<file path="src/rtl/load_store_unit_pkg.sv">
// rtl/load_store_unit_pkg.sv - shared types, op codes and helpers for the load/store unit
//
// Purpose: data-memory op codes, widths, LSU state enum, exception cause codes,
//          MMIO region boundary, and small decode helpers.
// Ports:   none (package).
package load_store_unit_pkg;

   localparam int RF_XLEN   = 32;
   localparam int DM_OPSLEN = 3;

   // op[1:0] selects the access size (00 byte, 01 half, 1x word); op[2] marks
   // unsigned loads. Store codes reuse the signed load encodings.
   localparam logic [DM_OPSLEN-1:0] DM_OPS_LB  = 3'b000;
   localparam logic [DM_OPSLEN-1:0] DM_OPS_LH  = 3'b001;
   localparam logic [DM_OPSLEN-1:0] DM_OPS_LW  = 3'b010;
   localparam logic [DM_OPSLEN-1:0] DM_OPS_LBU = 3'b100;
   localparam logic [DM_OPSLEN-1:0] DM_OPS_LHU = 3'b101;
   localparam logic [DM_OPSLEN-1:0] DM_OPS_SB  = 3'b000;
   localparam logic [DM_OPSLEN-1:0] DM_OPS_SH  = 3'b001;
   localparam logic [DM_OPSLEN-1:0] DM_OPS_SW  = 3'b010;

   // Addresses with every bit at or above this position clear belong to data memory.
   localparam int MMIO_REGION_BIT = 10;

   localparam logic [1:0] EXC_LOAD_MISALIGNED  = 2'b00;
   localparam logic [1:0] EXC_STORE_MISALIGNED = 2'b01;
   localparam logic [1:0] EXC_LOAD_FAULT       = 2'b10;
   localparam logic [1:0] EXC_STORE_FAULT      = 2'b11;

   typedef enum logic [1:0] {
      LSU_IDLE   = 2'b00,
      LSU_DM_ACC = 2'b01,
      LSU_MMIO   = 2'b10,
      LSU_RESP   = 2'b11
   } lsu_state_t;

   function automatic logic addr_aligned(input logic [DM_OPSLEN-1:0] op, input logic [1:0] lo);
      if (op[1])
         return (lo == 2'b00);
      else if (op[0])
         return !lo[0];
      else
         return 1'b1;
   endfunction

   function automatic logic addr_is_dm(input logic [RF_XLEN-1:0] a);
      return (a[RF_XLEN-1:MMIO_REGION_BIT] == '0);
   endfunction

endpackage

</file>
<file path="src/rtl/lsu_align.sv">
// rtl/lsu_align.sv - byte-lane enables, store lane replication and load shift/extend
//
// Purpose: combinational lane logic for the MMIO path.
// Ports:   op        in  access op code
//          addr_lo   in  byte offset within the word
//          wdata     in  store data (right-justified)
//          rdata     in  word-lane read data
//          be        out byte enables
//          wdata_lanes out store data replicated into the addressed lane(s)
//          rdata_ext out read data shifted down and sign/zero extended
module lsu_align
   import load_store_unit_pkg::*;
(
   input  logic [DM_OPSLEN-1:0] op,
   input  logic [1:0]           addr_lo,
   input  logic [RF_XLEN-1:0]   wdata,
   input  logic [RF_XLEN-1:0]   rdata,
   output logic [3:0]           be,
   output logic [RF_XLEN-1:0]   wdata_lanes,
   output logic [RF_XLEN-1:0]   rdata_ext
);

   logic [RF_XLEN-1:0] shifted;

   always_comb begin
      be          = 4'b0000;
      wdata_lanes = '0;
      rdata_ext   = '0;
      shifted     = rdata >> {addr_lo, 3'b000};
      if (op[1]) begin
         be          = 4'b1111;
         wdata_lanes = wdata;
         rdata_ext   = shifted;
      end else if (op[0]) begin
         be          = 4'b0011 << addr_lo;
         wdata_lanes = {2{wdata[15:0]}};
         rdata_ext   = op[2] ? {16'h0000, shifted[15:0]}
                             : {{16{shifted[15]}}, shifted[15:0]};
      end else begin
         be          = 4'b0001 << addr_lo;
         wdata_lanes = {4{wdata[7:0]}};
         rdata_ext   = op[2] ? {24'h000000, shifted[7:0]}
                             : {{24{shifted[7]}}, shifted[7:0]};
      end
   end

endmodule

</file>
<file path="src/rtl/load_store_unit.sv">
// rtl/load_store_unit.sv - load/store unit with data-memory and MMIO paths
//
// Purpose: accepts one load/store at a time from the pipeline, checks alignment,
//          routes it to data memory or the MMIO bus, and reports a writeback
//          result or an exception.
// Ports:   clk, rst                         clock, synchronous active-high reset
//          ex_valid/ex_ready                request handshake
//          ex_is_load, ex_is_store, ex_op   request type and op code
//          ex_addr, ex_wdata, ex_rd         address, store data, load destination
//          dm_*                             data-memory port (active only in DM_ACC)
//          mmio_*                           MMIO bus (held while waiting for ack)
//          wb_valid, wb_rd, wb_data         load writeback pulse
//          exc_valid, exc_cause, exc_addr   exception pulse
//          busy                             high whenever not idle
module load_store_unit
   import load_store_unit_pkg::*;
#(
   parameter int TIMEOUT = 255
) (
   input  logic                 clk,
   input  logic                 rst,
   input  logic                 ex_valid,
   output logic                 ex_ready,
   input  logic                 ex_is_load,
   input  logic                 ex_is_store,
   input  logic [DM_OPSLEN-1:0] ex_op,
   input  logic [RF_XLEN-1:0]   ex_addr,
   input  logic [RF_XLEN-1:0]   ex_wdata,
   input  logic [4:0]           ex_rd,
   output logic                 dm_rd_en,
   output logic                 dm_wr_en,
   output logic [DM_OPSLEN-1:0] dm_rd_op,
   output logic [DM_OPSLEN-1:0] dm_wr_op,
   output logic [RF_XLEN-1:0]   dm_addr,
   output logic [RF_XLEN-1:0]   dm_wdata,
   input  logic [RF_XLEN-1:0]   dm_rdata,
   input  logic                 dm_valid,
   output logic                 mmio_req,
   output logic                 mmio_we,
   output logic [RF_XLEN-1:0]   mmio_addr,
   output logic [RF_XLEN-1:0]   mmio_wdata,
   output logic [3:0]           mmio_be,
   input  logic [RF_XLEN-1:0]   mmio_rdata,
   input  logic                 mmio_ack,
   output logic                 wb_valid,
   output logic [4:0]           wb_rd,
   output logic [RF_XLEN-1:0]   wb_data,
   output logic                 exc_valid,
   output logic [1:0]           exc_cause,
   output logic [RF_XLEN-1:0]   exc_addr,
   output logic                 busy
);

   localparam int CNT_W = $clog2(TIMEOUT + 1);

   lsu_state_t state, state_next;

   logic                 r_store;
   logic [DM_OPSLEN-1:0] r_op;
   logic [RF_XLEN-1:0]   r_addr;
   logic [RF_XLEN-1:0]   r_wdata;
   logic [4:0]           r_rd;
   logic [CNT_W-1:0]     wait_cnt;

   logic accept, req_mem, req_aligned, req_dm, timeout_hit;

   logic [3:0]         al_be;
   logic [RF_XLEN-1:0] al_wdata;
   logic [RF_XLEN-1:0] al_rdata;

   assign accept      = ex_valid && (state == LSU_IDLE);
   assign req_mem     = ex_is_load || ex_is_store;
   assign req_aligned = addr_aligned(ex_op, ex_addr[1:0]);
   assign req_dm      = addr_is_dm(ex_addr);
   // The counter starts at 0 in the first MMIO cycle, so this is the last
   // cycle mmio_req may stay up; an ack arriving here still completes.
   assign timeout_hit = (wait_cnt == CNT_W'(TIMEOUT - 1));

   lsu_align u_align (
      .op          (r_op),
      .addr_lo     (r_addr[1:0]),
      .wdata       (r_wdata),
      .rdata       (mmio_rdata),
      .be          (al_be),
      .wdata_lanes (al_wdata),
      .rdata_ext   (al_rdata)
   );

   always_ff @(posedge clk) begin
      if (rst)
         state <= LSU_IDLE;
      else
         state <= state_next;
   end

   always_comb begin
      state_next = state;
      ex_ready   = 1'b0;
      busy       = 1'b1;
      dm_rd_en   = 1'b0;
      dm_wr_en   = 1'b0;
      dm_rd_op   = '0;
      dm_wr_op   = '0;
      dm_addr    = '0;
      dm_wdata   = '0;
      mmio_req   = 1'b0;
      mmio_we    = 1'b0;
      mmio_addr  = '0;
      mmio_wdata = '0;
      mmio_be    = 4'b0000;
      case (state)
         LSU_IDLE: begin
            ex_ready = 1'b1;
            busy     = 1'b0;
            if (accept && req_mem && req_aligned)
               state_next = req_dm ? LSU_DM_ACC : LSU_MMIO;
         end
         LSU_DM_ACC: begin
            dm_rd_en   = !r_store;
            dm_wr_en   = r_store;
            dm_rd_op   = r_store ? '0 : r_op;
            dm_wr_op   = r_store ? r_op : '0;
            dm_addr    = r_addr;
            dm_wdata   = r_store ? r_wdata : '0;
            state_next = LSU_RESP;
         end
         LSU_MMIO: begin
            mmio_req   = 1'b1;
            mmio_we    = r_store;
            mmio_addr  = {r_addr[RF_XLEN-1:2], 2'b00};
            mmio_be    = al_be;
            mmio_wdata = r_store ? al_wdata : '0;
            if (mmio_ack)
               state_next = LSU_RESP;
            else if (timeout_hit)
               state_next = LSU_IDLE;
         end
         LSU_RESP: begin
            state_next = LSU_IDLE;
         end
         default: begin
            state_next = LSU_IDLE;
         end
      endcase
   end

   always_ff @(posedge clk) begin
      if (rst) begin
         r_store   <= 1'b0;
         r_op      <= '0;
         r_addr    <= '0;
         r_wdata   <= '0;
         r_rd      <= '0;
         wait_cnt  <= '0;
         wb_valid  <= 1'b0;
         wb_rd     <= '0;
         wb_data   <= '0;
         exc_valid <= 1'b0;
         exc_cause <= '0;
         exc_addr  <= '0;
      end else begin
         wb_valid  <= 1'b0;
         exc_valid <= 1'b0;
         case (state)
            LSU_IDLE: begin
               if (accept && req_mem) begin
                  // A request with both type bits set is treated as a store.
                  r_store  <= ex_is_store;
                  r_op     <= ex_op;
                  r_addr   <= ex_addr;
                  r_wdata  <= ex_wdata;
                  r_rd     <= ex_rd;
                  wait_cnt <= '0;
                  if (!req_aligned) begin
                     exc_valid <= 1'b1;
                     exc_cause <= ex_is_store ? EXC_STORE_MISALIGNED : EXC_LOAD_MISALIGNED;
                     exc_addr  <= ex_addr;
                  end
               end
            end
            LSU_DM_ACC: begin
               if (!r_store) begin
                  if (dm_valid) begin
                     wb_valid <= 1'b1;
                     wb_rd    <= r_rd;
                     wb_data  <= dm_rdata;
                  end else begin
                     exc_valid <= 1'b1;
                     exc_cause <= EXC_LOAD_FAULT;
                     exc_addr  <= r_addr;
                  end
               end
            end
            LSU_MMIO: begin
               if (mmio_ack) begin
                  if (!r_store) begin
                     wb_valid <= 1'b1;
                     wb_rd    <= r_rd;
                     wb_data  <= al_rdata;
                  end
               end else if (timeout_hit) begin
                  exc_valid <= 1'b1;
                  exc_cause <= r_store ? EXC_STORE_FAULT : EXC_LOAD_FAULT;
                  exc_addr  <= r_addr;
               end else begin
                  wait_cnt <= wait_cnt + CNT_W'(1);
               end
            end
            default: begin
            end
         endcase
      end
   end

endmodule

</file>
<file path="config.mk">
export PLATFORM = asap7
export DESIGN_NAME = load_store_unit
export DESIGN_NICKNAME = d
export VERILOG_FILES = /design/src/rtl/load_store_unit_pkg.sv /design/src/rtl/lsu_align.sv /design/src/rtl/load_store_unit.sv
export SDC_FILE = /design/constraint.sdc
export NUM_CORES = 1
export LEC_CHECK = 0
export ABC_CLOCK_PERIOD_IN_PS = 645
export BUFFER_PORTS_ARGS = -buffer_cell BUFx2_ASAP7_75t_R
export CAP_MARGIN = 10
export CELL_PAD_IN_SITES_DETAIL_PLACEMENT = 2
export CELL_PAD_IN_SITES_GLOBAL_PLACEMENT = 2
export CORE_ASPECT_RATIO = 0.8
export CORE_MARGIN = 1.5
export CORE_UTILIZATION = 34
export CORNER = WC
export CTS_CLUSTER_DIAMETER = 40
export DETAILED_ROUTE_END_ITERATION = 10
export HOLD_SLACK_MARGIN = 12.0
export PLACE_DENSITY = 0.85
export RECOVER_POWER = 25
export SLEW_MARGIN = 10
export SYNTH_ARGS = -nofsm -noshare
export SYNTH_HDL_FRONTEND = slang
export SYNTH_SLANG_ARGS = --single-unit
</file>
<file path="constraint.sdc">
# times in ps, capacitances in fF
create_clock -name clk -period 645 [get_ports clk]
set_input_delay 32.25 -clock clk [delete_from_list [all_inputs] [get_ports clk]]
set_output_delay 32.25 -clock clk [all_outputs]
set_load 0.5 [all_outputs]
</file>
Yosys cells after proc, flatten, opt, wreduce, memory -nomap -nowiden
Index checks and enable logic that the tools add are counted.
{ "word_totals": {"ff_bits": 156, "input_bits": 143, "elab_cells": 124} }
{ "op_classes": {"add_sub_neg": 1, "n_eq_ne": 16, "shift": 3, "muxes": 74, "reduce_logical": 17} }
{ "op_table": {"columns": ["op", "n"], "rows": [
  ["32-bit 2-to-1 mux", 22],
  ["32-bit case mux with 3 select lines", 1],
  ["32-bit case mux with 2 select lines", 1],
  ["32-bit by 5-bit right shift with 32-bit output", 1],
  ["8-bit 2-to-1 mux", 3],
  ["22-bit zero test", 1],
  ["1-bit 2-to-1 mux", 20],
  ["2-bit 2-to-1 mux", 10],
  ["5-bit 2-to-1 mux", 4],
  ["2-bit inequality test, second input constant", 9],
  ["8-bit case mux with 2 select lines", 1],
  ["3-bit 2-to-1 mux", 4],
  ["4-bit 2-to-1 mux", 3],
  ["5-bit case mux with 2 select lines", 1],
  ["8-bit by 1-bit adder with 8-bit output, second input constant", 1],
  ["8-bit equality test, second input constant", 1],
  ["2-bit case mux with 4 select lines", 1],
  ["7-bit AND reduction", 1],
  ["2-bit case mux with 3 select lines", 1],
  ["5-bit AND reduction", 1],
  ["2-bit equality test, second input constant", 2],
  ["2-bit zero test", 2],
  ["2-bit by 1-bit inequality test with 1-bit output, second input constant", 2],
  ["2-bit AND reduction", 2],
  ["other kinds (12)", 16]
]} }

Longest topological paths before layout
Gate-level depths: netlist (run 1).
{ "logic_depth": {"ltp_word": 7, "mapped_depth": 9, "mapped_depth_nobuf": 6} }

Cells and area by module
A second synthesis (run 1) with hierarchy kept.
{ "unflattened": {"hier_cells": 1352, "area_unflattened_um2": 148.147} }
{ "by_module_without_submodules": {"columns": ["module", "n_inst", "cells_each", "area_per_inst_um2", "seq_area_each_um2"], "rows": [
  ["load_store_unit", 1, 1119, 127.283, 45.490],
  ["lsu_align", 1, 233, 20.864, 0.000]
]} }

Worst setup path after synthesis (run 1)
OpenSTA, ideal clock, no wires.
{ "synth_timing": {"path_kind": "register to register", "start": "register r_addr[1]", "end": "register wb_data[9]", "setup_time_ps": 27.6, "t_arrival_ps": 403.6, "setup_slack_ps": 213.8, "stages_incl_launch_ff": 9, "period_less_slack_ps": 431.2, "cell_sequence": "DFFHQNx1 -> INVx1 -> BUFx2 -> AO211x2 -> AO31x2 -> BUFx2 -> AO21x1 -> AO32x1 -> BUFx2"} }
{ "synth_via": {"elab_chain_len": 7, "word_cells_on_any_way": 8, "classes_between": "shift: 1; mux: 7"} }
{ "synth_lines": {"columns": ["element", "line", "source"], "rows": [
  ["start, declared", "load_store_unit.sv:60", "logic [RF_XLEN-1:0] r_addr;"],
  ["start signal, assigned", "load_store_unit.sv:170", "r_addr <= ex_addr;"],
  ["32-bit by 5-bit right shift with 32-bit output *", "lsu_align.sv:29", "shifted = rdata >> {addr_lo, 3'b000};"],
  ["32-bit 2-to-1 mux, on equally long branches", "lsu_align.sv:42, lsu_align.sv:37", null],
  ["32-bit 2-to-1 mux", "lsu_align.sv:34", "end else if (op[0]) begin"],
  ["32-bit 2-to-1 mux *", "lsu_align.sv:30", "if (op[1]) begin"],
  ["32-bit 2-to-1 mux *", "load_store_unit.sv:196", "if (!r_store) begin"],
  ["32-bit 2-to-1 mux *", "load_store_unit.sv:195", "if (mmio_ack) begin"],
  ["32-bit case mux with 2 select lines *", "load_store_unit.sv:164", "case (state)"],
  ["end signal, assigned", "load_store_unit.sv:186", "wb_data <= dm_rdata;"],
  ["end signal, assigned", "load_store_unit.sv:199", "wb_data <= al_rdata;"],
  ["end, declared", "load_store_unit.sv:47", "output logic [RF_XLEN-1:0] wb_data,"]
]} }
Every way passes the cells marked *; elsewhere a longest branch is shown, timed or not. The select of a mux whose other input is x is not followed.
A chain may end at the register's enable or synchronous reset.

Worst setup path in the final report (run 1)
{ "layout_timing": {"start": "register state[0]", "end": "output dm_wdata[22]"} }
{ "layout_via": {"elab_chain_len": 2} }
{ "layout_lines": {"columns": ["element", "line", "source"], "rows": [
  ["start, declared", "load_store_unit.sv:56", "lsu_state_t state, state_next;"],
  ["start signal, assigned", "load_store_unit.sv:93", "state <= state_next;"],
  ["2-bit by 1-bit equality test with 1-bit output", "load_store_unit.sv:111", "case (state)"],
  ["32-bit 2-to-1 mux", "load_store_unit.sv:111", null],
  ["end, declared", "load_store_unit.sv:35", "output logic [RF_XLEN-1:0] dm_wdata,"]
]} }
Every way passes these cells.

==> impl_metrics.yaml, run 1 <==
global_route:
  grt_max_degree: 90
  grt_pass1_wl_um: 7746
  grt_pass1_vias: 12940
  overflow: 0
  grt_use_total_pct: 11.30
setup_path:
  path_cells: "BUFx2 > OR3x1 > BUFx4 > NOR2x1 > BUFx2"
  crit_type: "reg -> out"
  reg2regPathDepth: 7
  cpMaxStageDelayCell: "DFFHQNx1"
  crit_path_end_kind: "primary output"
  critical-path-max-stage-delay_ps: 102
  cp_max_fo: 36
  cp-endpoint: "dm_wdata[22]"
  rrSetupSlack_ps: 77
  path_common_cell: "BUFx2"
  r2r-end: "wb_data[9]"
  crit_start: "state[0]"
  cp.arrival_ps: 583
  reg2reg_from: "state[0]"
  startpoint_type: "flip-flop"
  cp_data_required_time_ps: 613
die:
  die_w_um: 25.81
  pin_count: 360
  rows: 67
  core_region_area_sq_um: 412.2
  dieArea_sq_um: 548.3
  floorplan.initialDensity_pct: 34.32
  die_y_um: 21.25
synthesis:
  postSynthAreaPerCell_sq_um: 0.1145
  synth_area_sq_um: 141.5
  ys_ff_latch: 156
  syn-instance-count: 1236
  ys_types: 37
  yosysSeqAreaShare_pct: 32.15
  ys.warnings.count: 1
place:
  numPortBuffers: 357
  place_congestion: 0.5586
  dp_cells: 1533
  place_hpwl_um: 3545
timing:
  period_share_pct: 95.44
  tns_ps: 0
  fin_crit_ps: 615.6
  grt_setup_unrepaired: "no"
  tightest_slew_ps: 246.1
  timing.slew.headroom_pct: 23.10
  finalSetupViolations: 0
  drv_slew: 0
  hold_violations: 0
  skew_ps: 13.16
  fmax_mhz: 1624
detailed_routing:
  drt_first_pass_iters: 4
  via_count: 12850
  wire_per_inst_um: 2.969
  drt_wl_total_um: 5287
  wl_m4_um: 486
  drt-initial-drc-count: 288
  routed_via_density: 7.214
  ant_nets: 0
  wl_m2_um: 1876
  wl_m3_um: 2636
  drc: 0
clock_network:
  ctsLongestPathBuffers: 2
  ctsHtreeMaxLevel: 4
  cts_tree: "built"
  clockRootBuffer: "BUFx8"
  path_clk_slew_ps: 21
  insertion_delay_ps: 118
  cts_inserted_buffers: 17
  clkSinkCount: 156
  cts_setup_buffers: 0
pwr:
  peakVddDrop_mv: 2.113
  powerDensity_nw_per_um2: 4243
  cellLeakagePower_nw: 2506
worst_hold_path:
  min-delay-start: "ex_wdata[8]"
  hold_path.class: "in -> reg"
finish:
  drive_gt1_share_pct: 55.13
  synthToLayoutAreaGrowth_pct: 28.38
  final_cell_count_no_fill: 1781
  antenna_cells: 0
  fin_nets: 1777
  layout_common_cells: "BUFx2, DFFHQNx1, OA211x2"
  mostFrequentLayoutCell: "BUFx2"
run:
  max_cap_violations: 0
outcome:
  status: "completed"
[repair_timing]
| item | CTS | global route |
|---|---|---|
| hold endpoints to repair | 139 | 3 |
| gates resized for setup | 0 | 2 |
| hold buffers | 213 | 3 |
| setup endpoints to repair | 0 | 22 |
[worst max-delay path: cells and delay by family (launching register included)]
family	cells	cell delay, ps
simple gates	2	99
flops	1	102
buf+inv	3	219
[cells by family (layout without fill, tap and decap cells)]
| family | count (synthesis) | count (layout) | share of synthesized area [%] |
|---|---|---|---|
| flip-flops | 156 | 156 | 32.15 |
| buffers and inverters | 343 | 753 | 15.55 |
| XOR/XNOR | 3 | 3 | 0.3401 |
| AO/OA/AOI/OAI | 297 | 297 | 24.13 |
| other | 1 | 2 | 0.03092 |
| AND/OR/NAND/NOR | 436 | 436 | 27.79 |
[synth_stat cells]
library cell | count | share of area (%)
AND2x2 | 78 | 4.8
AND2x4 | 1 | 0.10
AND3x1 | 13 | 0.80
AND4x1 | 11 | 0.79
AO211x2 | 3 | 0.49
AO21x1 | 48 | 3.0
AO221x1 | 1 | 0.10
AO22x1 | 7 | 0.65
AO31x2 | 1 | 0.16
AO32x1 | 16 | 1.3
AOI211x1 | 2 | 0.25
AOI21x1 | 23 | 1.9
AOI221x1 | 7 | 1.0
BUFx2 | 207 | 11
BUFx3 | 10 | 0.62
BUFx4f | 1 | 0.082
BUFx6f | 4 | 0.41
DFFHQNx1 | 156 | 32
INVx1 | 119 | 3.7
INVx2 | 1 | 0.041
INVx3 | 1 | 0.052
NAND2x1 | 129 | 8.0
NAND2x2 | 1 | 0.10
NOR2x1 | 111 | 6.9
NOR3x1 | 9 | 1.0
OA211x2 | 147 | 12
OA21x2 | 33 | 2.4
OA22x2 | 1 | 0.10
OAI21x1 | 7 | 0.58
OAI22x1 | 1 | 0.10
OR2x2 | 2 | 0.12
OR3x1 | 66 | 4.1
OR4x1 | 13 | 0.94
OR5x1 | 2 | 0.16
TIELOx1 | 1 | 0.031
XNOR2x2 | 1 | 0.11
XOR2x2 | 2 | 0.23
[stage by stage]
stage	util (%)	hold WS [ps]	total power [mW]	area, sq um	setup WS, ps
global route	44.06	12.52	0.7920	181.6	13.73
global placement	38.15	80.09	0.4441	157.3	113.8
CTS	44.01	12.05	0.7698	181.4	28.38
finish	44.06	14.42	0.7707	181.6	29.40
floorplan	-	51.89	0.4159	141.5	213.8
detailed placement	38.15	81.19	0.4466	157.3	101.6
[where the power goes]
part | switching (mW) | total (mW) | internal (mW)
sequential | 0.0208 | 0.277 | 0.256
clock | 0.112 | 0.310 | 0.198
combinational | 0.0917 | 0.184 | 0.0900
[metal layers]
metal  track usage [%]  share of wire (%)
M6                   0                  0
M2               21.97                 35
M3               24.08                 50
M7                   0                  0
M5               3.819                5.4
M4               5.006                9.2
[sequential cells by signal, summed over array words and instances, names as in the netlist]
signal,count
wait_cnt,8
exc_addr,32
r_addr,32
r_rd,5
r_op,3
exc_cause,2
r_wdata,32
wb_rd,5
wb_data,32
r_store,1
state,2
wb_valid,1
exc_valid,1
[worst min-delay path by stage]
stage	end	slack (ps)	cells after the start
floorplan	wb_data[0]	52	2
global placement	wb_data[2]	80	3
detailed placement	wb_data[6]	81	3
CTS	r_wdata[4]	12	4
global route	r_wdata[8]	13	4
finish	r_wdata[8]	14	4
[cell type report]
cell class              count  area, sq um
clock buffers              23        7.232
clock inverters             9        1.400
fillers                  2791        230.6
inverters                 121        5.365
multi-input cells         736        73.95
flip-flops and latches    156        45.53
well taps                 134        3.907
tie cells                   2      0.08748
repair buffers            600        44.16
Power figures use the tool's default switching activity.
==> run 2, diff against run 1 <==
--- a/config.mk
+++ b/config.mk
@@ -6,7 +6,7 @@
 export NUM_CORES = 1
 export LEC_CHECK = 0
 export ABC_CLOCK_PERIOD_IN_PS = 645
-export BUFFER_PORTS_ARGS = -buffer_cell BUFx2_ASAP7_75t_R
+export BUFFER_PORTS_ARGS = -buffer_cell BUFx4_ASAP7_75t_R
 export CAP_MARGIN = 10
 export CELL_PAD_IN_SITES_DETAIL_PLACEMENT = 2
 export CELL_PAD_IN_SITES_GLOBAL_PLACEMENT = 2
==> constraint.sdc (replaced) <==
# times in ps, capacitances in fF
create_clock -name clk -period 645 [get_ports clk]
set_input_delay 32.25 -clock clk [delete_from_list [all_inputs] [get_ports clk]]
set_output_delay 32.25 -clock clk [all_outputs]
set_load 5 [all_outputs]
==> run 2 against run 1 <==
  * Fmax grew 1.3%
  * Non-clock buffer count shrank 47
  * Register-to-register slack lost 11 ps
  * Flip-flop and latch count is the same
  * Cell area grew 4.0%
  * Worst setup slack gained 8.1 ps
  * Sequential share of layout area shrank 0.95 points
  * Global-route usage shrank 0.19 points
  * Critical path type unchanged
==> impl_metrics.yaml, run 2 (synthesis gave the netlist of run 1 again) <==
detailed_routing:
  ant_nets: 0
  drt_first_pass_iters: 4
  wl_m4_um: 490
  wl_m2_um: 1879
  wire_per_inst_um: 2.974
  drc: 0
  wl_m3_um: 2498
  via_count: 12650
  routed_via_density: 7.296
  drt-initial-drc-count: 188
  drt_wl_total_um: 5157
timing:
  period_share_pct: 94.18
  skew_ps: 9.300
  worst_slack_ps: 37.54
  hold_violations: 0
  timing.slew.headroom_pct: 25.76
  drv_slew: 0
  tns_ps: 0
  fin_crit_ps: 607.5
  fmax_mhz: 1646
  finalSetupViolations: 0
  grt_setup_unrepaired: "no"
  tightest_slew_ps: 237.6
setup_path:
  cp_data_required_time_ps: 613
  cpMaxStageDelayCell: "DFFHQNx2"
  path_common_cell: "BUFx4"
  cp_max_fo: 36
  critical-path-max-stage-delay_ps: 123
  path_cells: "INVx1 > OR3x1 > BUFx4 > NOR2x1 > BUFx4"
  crit_type: "reg -> out"
  reg2regPathDepth: 7
  crit_path_end_kind: "primary output"
  cp.arrival_ps: 575
  startpoint_type: "flip-flop"
outcome:
  status: "completed"
clock_network:
  clkSinkCount: 156
  ctsHtreeMaxLevel: 4
  cts_tree: "built"
  insertion_delay_ps: 117
  ctsLongestPathBuffers: 2
  path_clk_slew_ps: 20
  cts_inserted_buffers: 17
  clockRootBuffer: "BUFx8"
place:
  place_congestion: 0.5641
  numPortBuffers: 357
  dpl-instance-area_sq_um: 168.0
  place_ws_ps: 85.38
  dp_cells: 1536
  place_hpwl_um: 3581
pwr:
  power_frac_comb_pct: 26.1
  power_uw: 823.6
  peakVddDrop_mv: 1.882
  intPower_uw: 580.4
  clock_power_share_pct: 40.2
  powerDensity_nw_per_um2: 4360
  p_switching_uw: 240.2
  seq_power_share_pct: 33.7
  cellLeakagePower_nw: 2954
  swShare_pct: 29.17
die:
  pin_count: 360
  floorplan.initialDensity_pct: 34.32
  core_region_area_sq_um: 412.2
  rows: 67
  die_w_um: 25.81
  dieArea_sq_um: 548.3
  die_y_um: 21.25
finish:
  drive_gt1_share_pct: 53.87
  finalInstanceArea_sq_um: 188.9
  antenna_cells: 0
  layout_common_cells: "BUFx4, BUFx2, DFFHQNx1"
  synthToLayoutAreaGrowth_pct: 33.49
  mostFrequentLayoutCell: "BUFx4"
  fin_nets: 1730
  final_cell_count_no_fill: 1734
worst_hold_path:
  hold_path.class: "in -> reg"
  min_path_cells: 4
global_route:
  grt_max_degree: 84
  grt_use_total_pct: 11.11
  grt_pass1_vias: 12620
  overflow: 0
  grt_pass1_wl_um: 7588
run:
  max_cap_violations: 0
## run 2: power groups by stage
stage,Combinational [mW],Sequential (mW),Clock (mW)
after global routing,0.224,0.279,0.342
after CTS,0.214,0.277,0.333
after global placement,0.197,0.283,0
final,0.215,0.277,0.331
after floorplan,0.159,0.279,0
after detailed placement,0.199,0.284,0
## run 2: layout make-up
type                    instances  area, sq um
tie cells                       2      0.08748
flip-flops and latches        156        45.55
clock buffers                  26        8.281
fillers                      2690        223.4
clock inverters                 6       0.5540
inverters                     121        5.380
repair buffers                553        51.22
well taps                     134        3.907
multi-input cells             736        73.89
## run 2: metal layers
metal  up-vias  global-route usage [%]
M1        4724                       -
M2        6909                   22.19
M3         738                   22.97
M4         279                   5.201
M5           2                   3.746
M6           0                       0
M7           -                       0
## run 2: worst paths after layout
| path | to | startpoint | slack [ps] |
|---|---|---|---|
| min | wb_data[27] | dm_rdata[27] | 17 |
| max reg2reg | exc_addr[24] | state[0] | 66 |
| min reg2reg | exc_cause[1] | exc_cause[1] | 87 |
| max | dm_wdata[10] | state[1] | 38 |
## run 2: through the flow
step                      hold WS, ps  util [%]
after floorplan                 51.89         -
after global placement          86.21     40.75
after detailed placement        85.67     40.75
after CTS                       13.01     45.79
after global routing            12.34     45.82
final                           16.88     45.82
## run 2: worst max-delay path, delay by kind of cell, from the launching register on
kind / cells / cell delay, ps
buffers and inverters: 3 / 211
and+or+nand+nor: 2 / 95
DFF: 1 / 122
## run 2: repair_timing
item                                    4_1_cts  5_1_grt
resized for setup                             0        3
hold buffers                                164        2
endpoints found under the setup margin        0       60
hold endpoints to repair                    128        2
setup buffers                                 0        0
==> run 3, diff against run 2 <==
--- a/config.mk
+++ b/config.mk
@@ -7,7 +7,7 @@
 export LEC_CHECK = 0
 export ABC_CLOCK_PERIOD_IN_PS = 645
 export BUFFER_PORTS_ARGS = -buffer_cell BUFx4_ASAP7_75t_R
-export CAP_MARGIN = 10
+export CAP_MARGIN = 20
 export CELL_PAD_IN_SITES_DETAIL_PLACEMENT = 2
 export CELL_PAD_IN_SITES_GLOBAL_PLACEMENT = 2
 export CORE_ASPECT_RATIO = 0.8
==> constraint.sdc (replaced) <==
# times in ps, capacitances in fF
create_clock -name clk -period 645 [get_ports clk]
set_input_delay 129 -clock clk [delete_from_list [all_inputs] [get_ports clk]]
set_output_delay 129 -clock clk [all_outputs]
set_load 5 [all_outputs]
==> run 3 against run 2 <==
  * First-iteration DRC count up 38%
  * Cell area shrank 6.4%
  * Via count decreased by 8.1%
  * Worst setup slack worse by 17 ps
  * Wire length shrank 8.8%
  * Flip-flop and latch count did not move
  * Power is 5.1% lower
==> impl_metrics.yaml, run 3 (synthesis gave the netlist of run 1 again) <==
clock_network:
  clockRootBuffer: "BUFx8"
  ctsLongestPathBuffers: 2
  path_clk_slew_ps: 19
  clkSinkCount: 156
  ctsHtreeMaxLevel: 4
  insertion_delay_ps: 116
  cts_inserted_buffers: 17
  cts_setup_buffers: 0
  cts_tree: "built"
detailed_routing:
  drt-initial-drc-count: 259
  wl_m2_um: 1732
  via_count: 11630
  wl_m3_um: 2151
  wire_per_inst_um: 2.991
  ant_nets: 0
  drt_first_pass_iters: 4
  routed_via_density: 7.395
  drt_wl_total_um: 4702
  drc: 0
  wl_m4_um: 491
outcome:
  status: "completed"
finish:
  synthToLayoutAreaGrowth_pct: 25.00
  mostFrequentLayoutCell: "BUFx4"
  final_cell_count_no_fill: 1572
  layout_common_cells: "BUFx4, DFFHQNx1, OA211x2"
  drive_gt1_share_pct: 48.96
  antenna_cells: 0
  multi_input_area_sq_um: 74.14
  regArea_sq_um: 45.55
  nFillCells: 2595
  fin_util_pct: 42.90
  fin_nets: 1568
die:
  rows: 67
  die_y_um: 21.25
  dieArea_sq_um: 548.3
  core_region_area_sq_um: 412.2
  floorplan.initialDensity_pct: 34.32
  die_w_um: 25.81
  pin_count: 360
global_route:
  grt_max_degree: 67
  grt_pass1_vias: 11610
  grt_pass1_wl_um: 6881
  grt_use_total_pct: 10.08
  overflow: 0
setup_path:
  critical-path-max-stage-delay_ps: 106
  crit_path_end_kind: "primary output"
  crit_type: "reg -> out"
  path_cells: "INVx1 > AND3x1 > BUFx3 > OA211x2 > BUFx4"
  startpoint_type: "flip-flop"
  cp_max_fo: 34
  cp_data_required_time_ps: 516
  reg2reg_from: "state[0]"
  cpMaxStageDelayCell: "DFFHQNx1"
  crit_start: "r_store"
  cp.arrival_ps: 495
place:
  dp_cells: 1540
  place_hpwl_um: 3678
  place_ws_ps: 101.5
  numPortBuffers: 357
  place_congestion: 0.5520
timing:
  timing.slew.headroom_pct: 34.64
  hold_violations: 0
  skew_ps: 8.719
  grt_setup_unrepaired: "no"
  worst_slack_ps: 20.88
  period_share_pct: 96.76
  whs_ps: 62.51
  tns_ps: 0
  fmax_mhz: 1602
  fin_crit_ps: 624.1
  tightest_slew_ps: 209.1
  finalSetupViolations: 0
  drv_slew: 0
pwr:
  powerDensity_nw_per_um2: 4421
  power_frac_comb_pct: 25.6
  peakVddDrop_mv: 1.525
  seq_power_share_pct: 35.4
  clock_power_share_pct: 39.0
  p_switching_uw: 227.1
  cellLeakagePower_nw: 2800
  intPower_uw: 552.0
  swShare_pct: 29.04
run:
  max_cap_violations: 0
worst_hold_path:
  hold_path.class: "in -> reg"
  min-delay-start: "rst"
[run 3: repair_timing]
item | CTS | global route
endpoints found under the hold margin | 0 | 0
resized for setup | 5 | 3
endpoints found under the setup margin | 50 | 14
cloned | 0 | 0
hold buffers | 0 | 0
[run 3: stage by stage]
step | total power [mW] | instance area [sq um]
floorplan | 0.4371 | 141.5
global placement | 0.4818 | 168.5
detailed placement | 0.4839 | 168.5
CTS | 0.7861 | 176.8
global route | 0.8034 | 176.9
finish | 0.7819 | 176.9
[run 3: layer usage]
| metal | track usage, % | vias to the layer above | share of wire, % |
|---|---|---|---|
| M2 | 19.96 | 6309 | 37 |
| M3 | 19.49 | 646 | 46 |
| M7 | 0 | - | 0 |
| M4 | 5.731 | 270 | 10 |
| M1 | - | 4400 | - |
| M5 | 4.351 | 0 | 6.9 |
| M6 | 0 | 0 | 0 |
[run 3: power groups by stage]
stage	logic (mW)	clock network, mW	registers, mW
3_3_place_gp	0.199	0	0.283
3_5_place_dp	0.201	0	0.283
4_1_cts	0.202	0.308	0.277
5_1_grt	0.210	0.316	0.278
6_report	0.200	0.305	0.277
2_1_floorplan	0.159	0	0.279
[run 3: worst max-delay path: cells and delay by family (launching register included)]
family                 cells  cell delay, ps
AOI/OAI and AO/OA          1              85
DFF                        1             106
buffers and inverters      3             144
and+or+nand+nor            1              32
[run 3: worst paths after layout]
path / cells past startpoint / end / slack (ps)
setup / recovery: 5 / mmio_wdata[25] / 21
hold / removal: 2 / wait_cnt[0] / 63
hold reg to reg: 1 / exc_cause[1] / 87
setup reg to reg: 6 / exc_addr[14] / 108
[run 3: layout make-up]
type                       count  share of cell area [%]
inverter                     121                   3.034
tap                          134                   2.209
multi-input combinational    736                   41.92
sequential                   156                   25.75
clock buffer                  28                   4.419
timing repair buffer         391                   22.43
tie                            2                 0.04946
clock inverter                 4                  0.1814
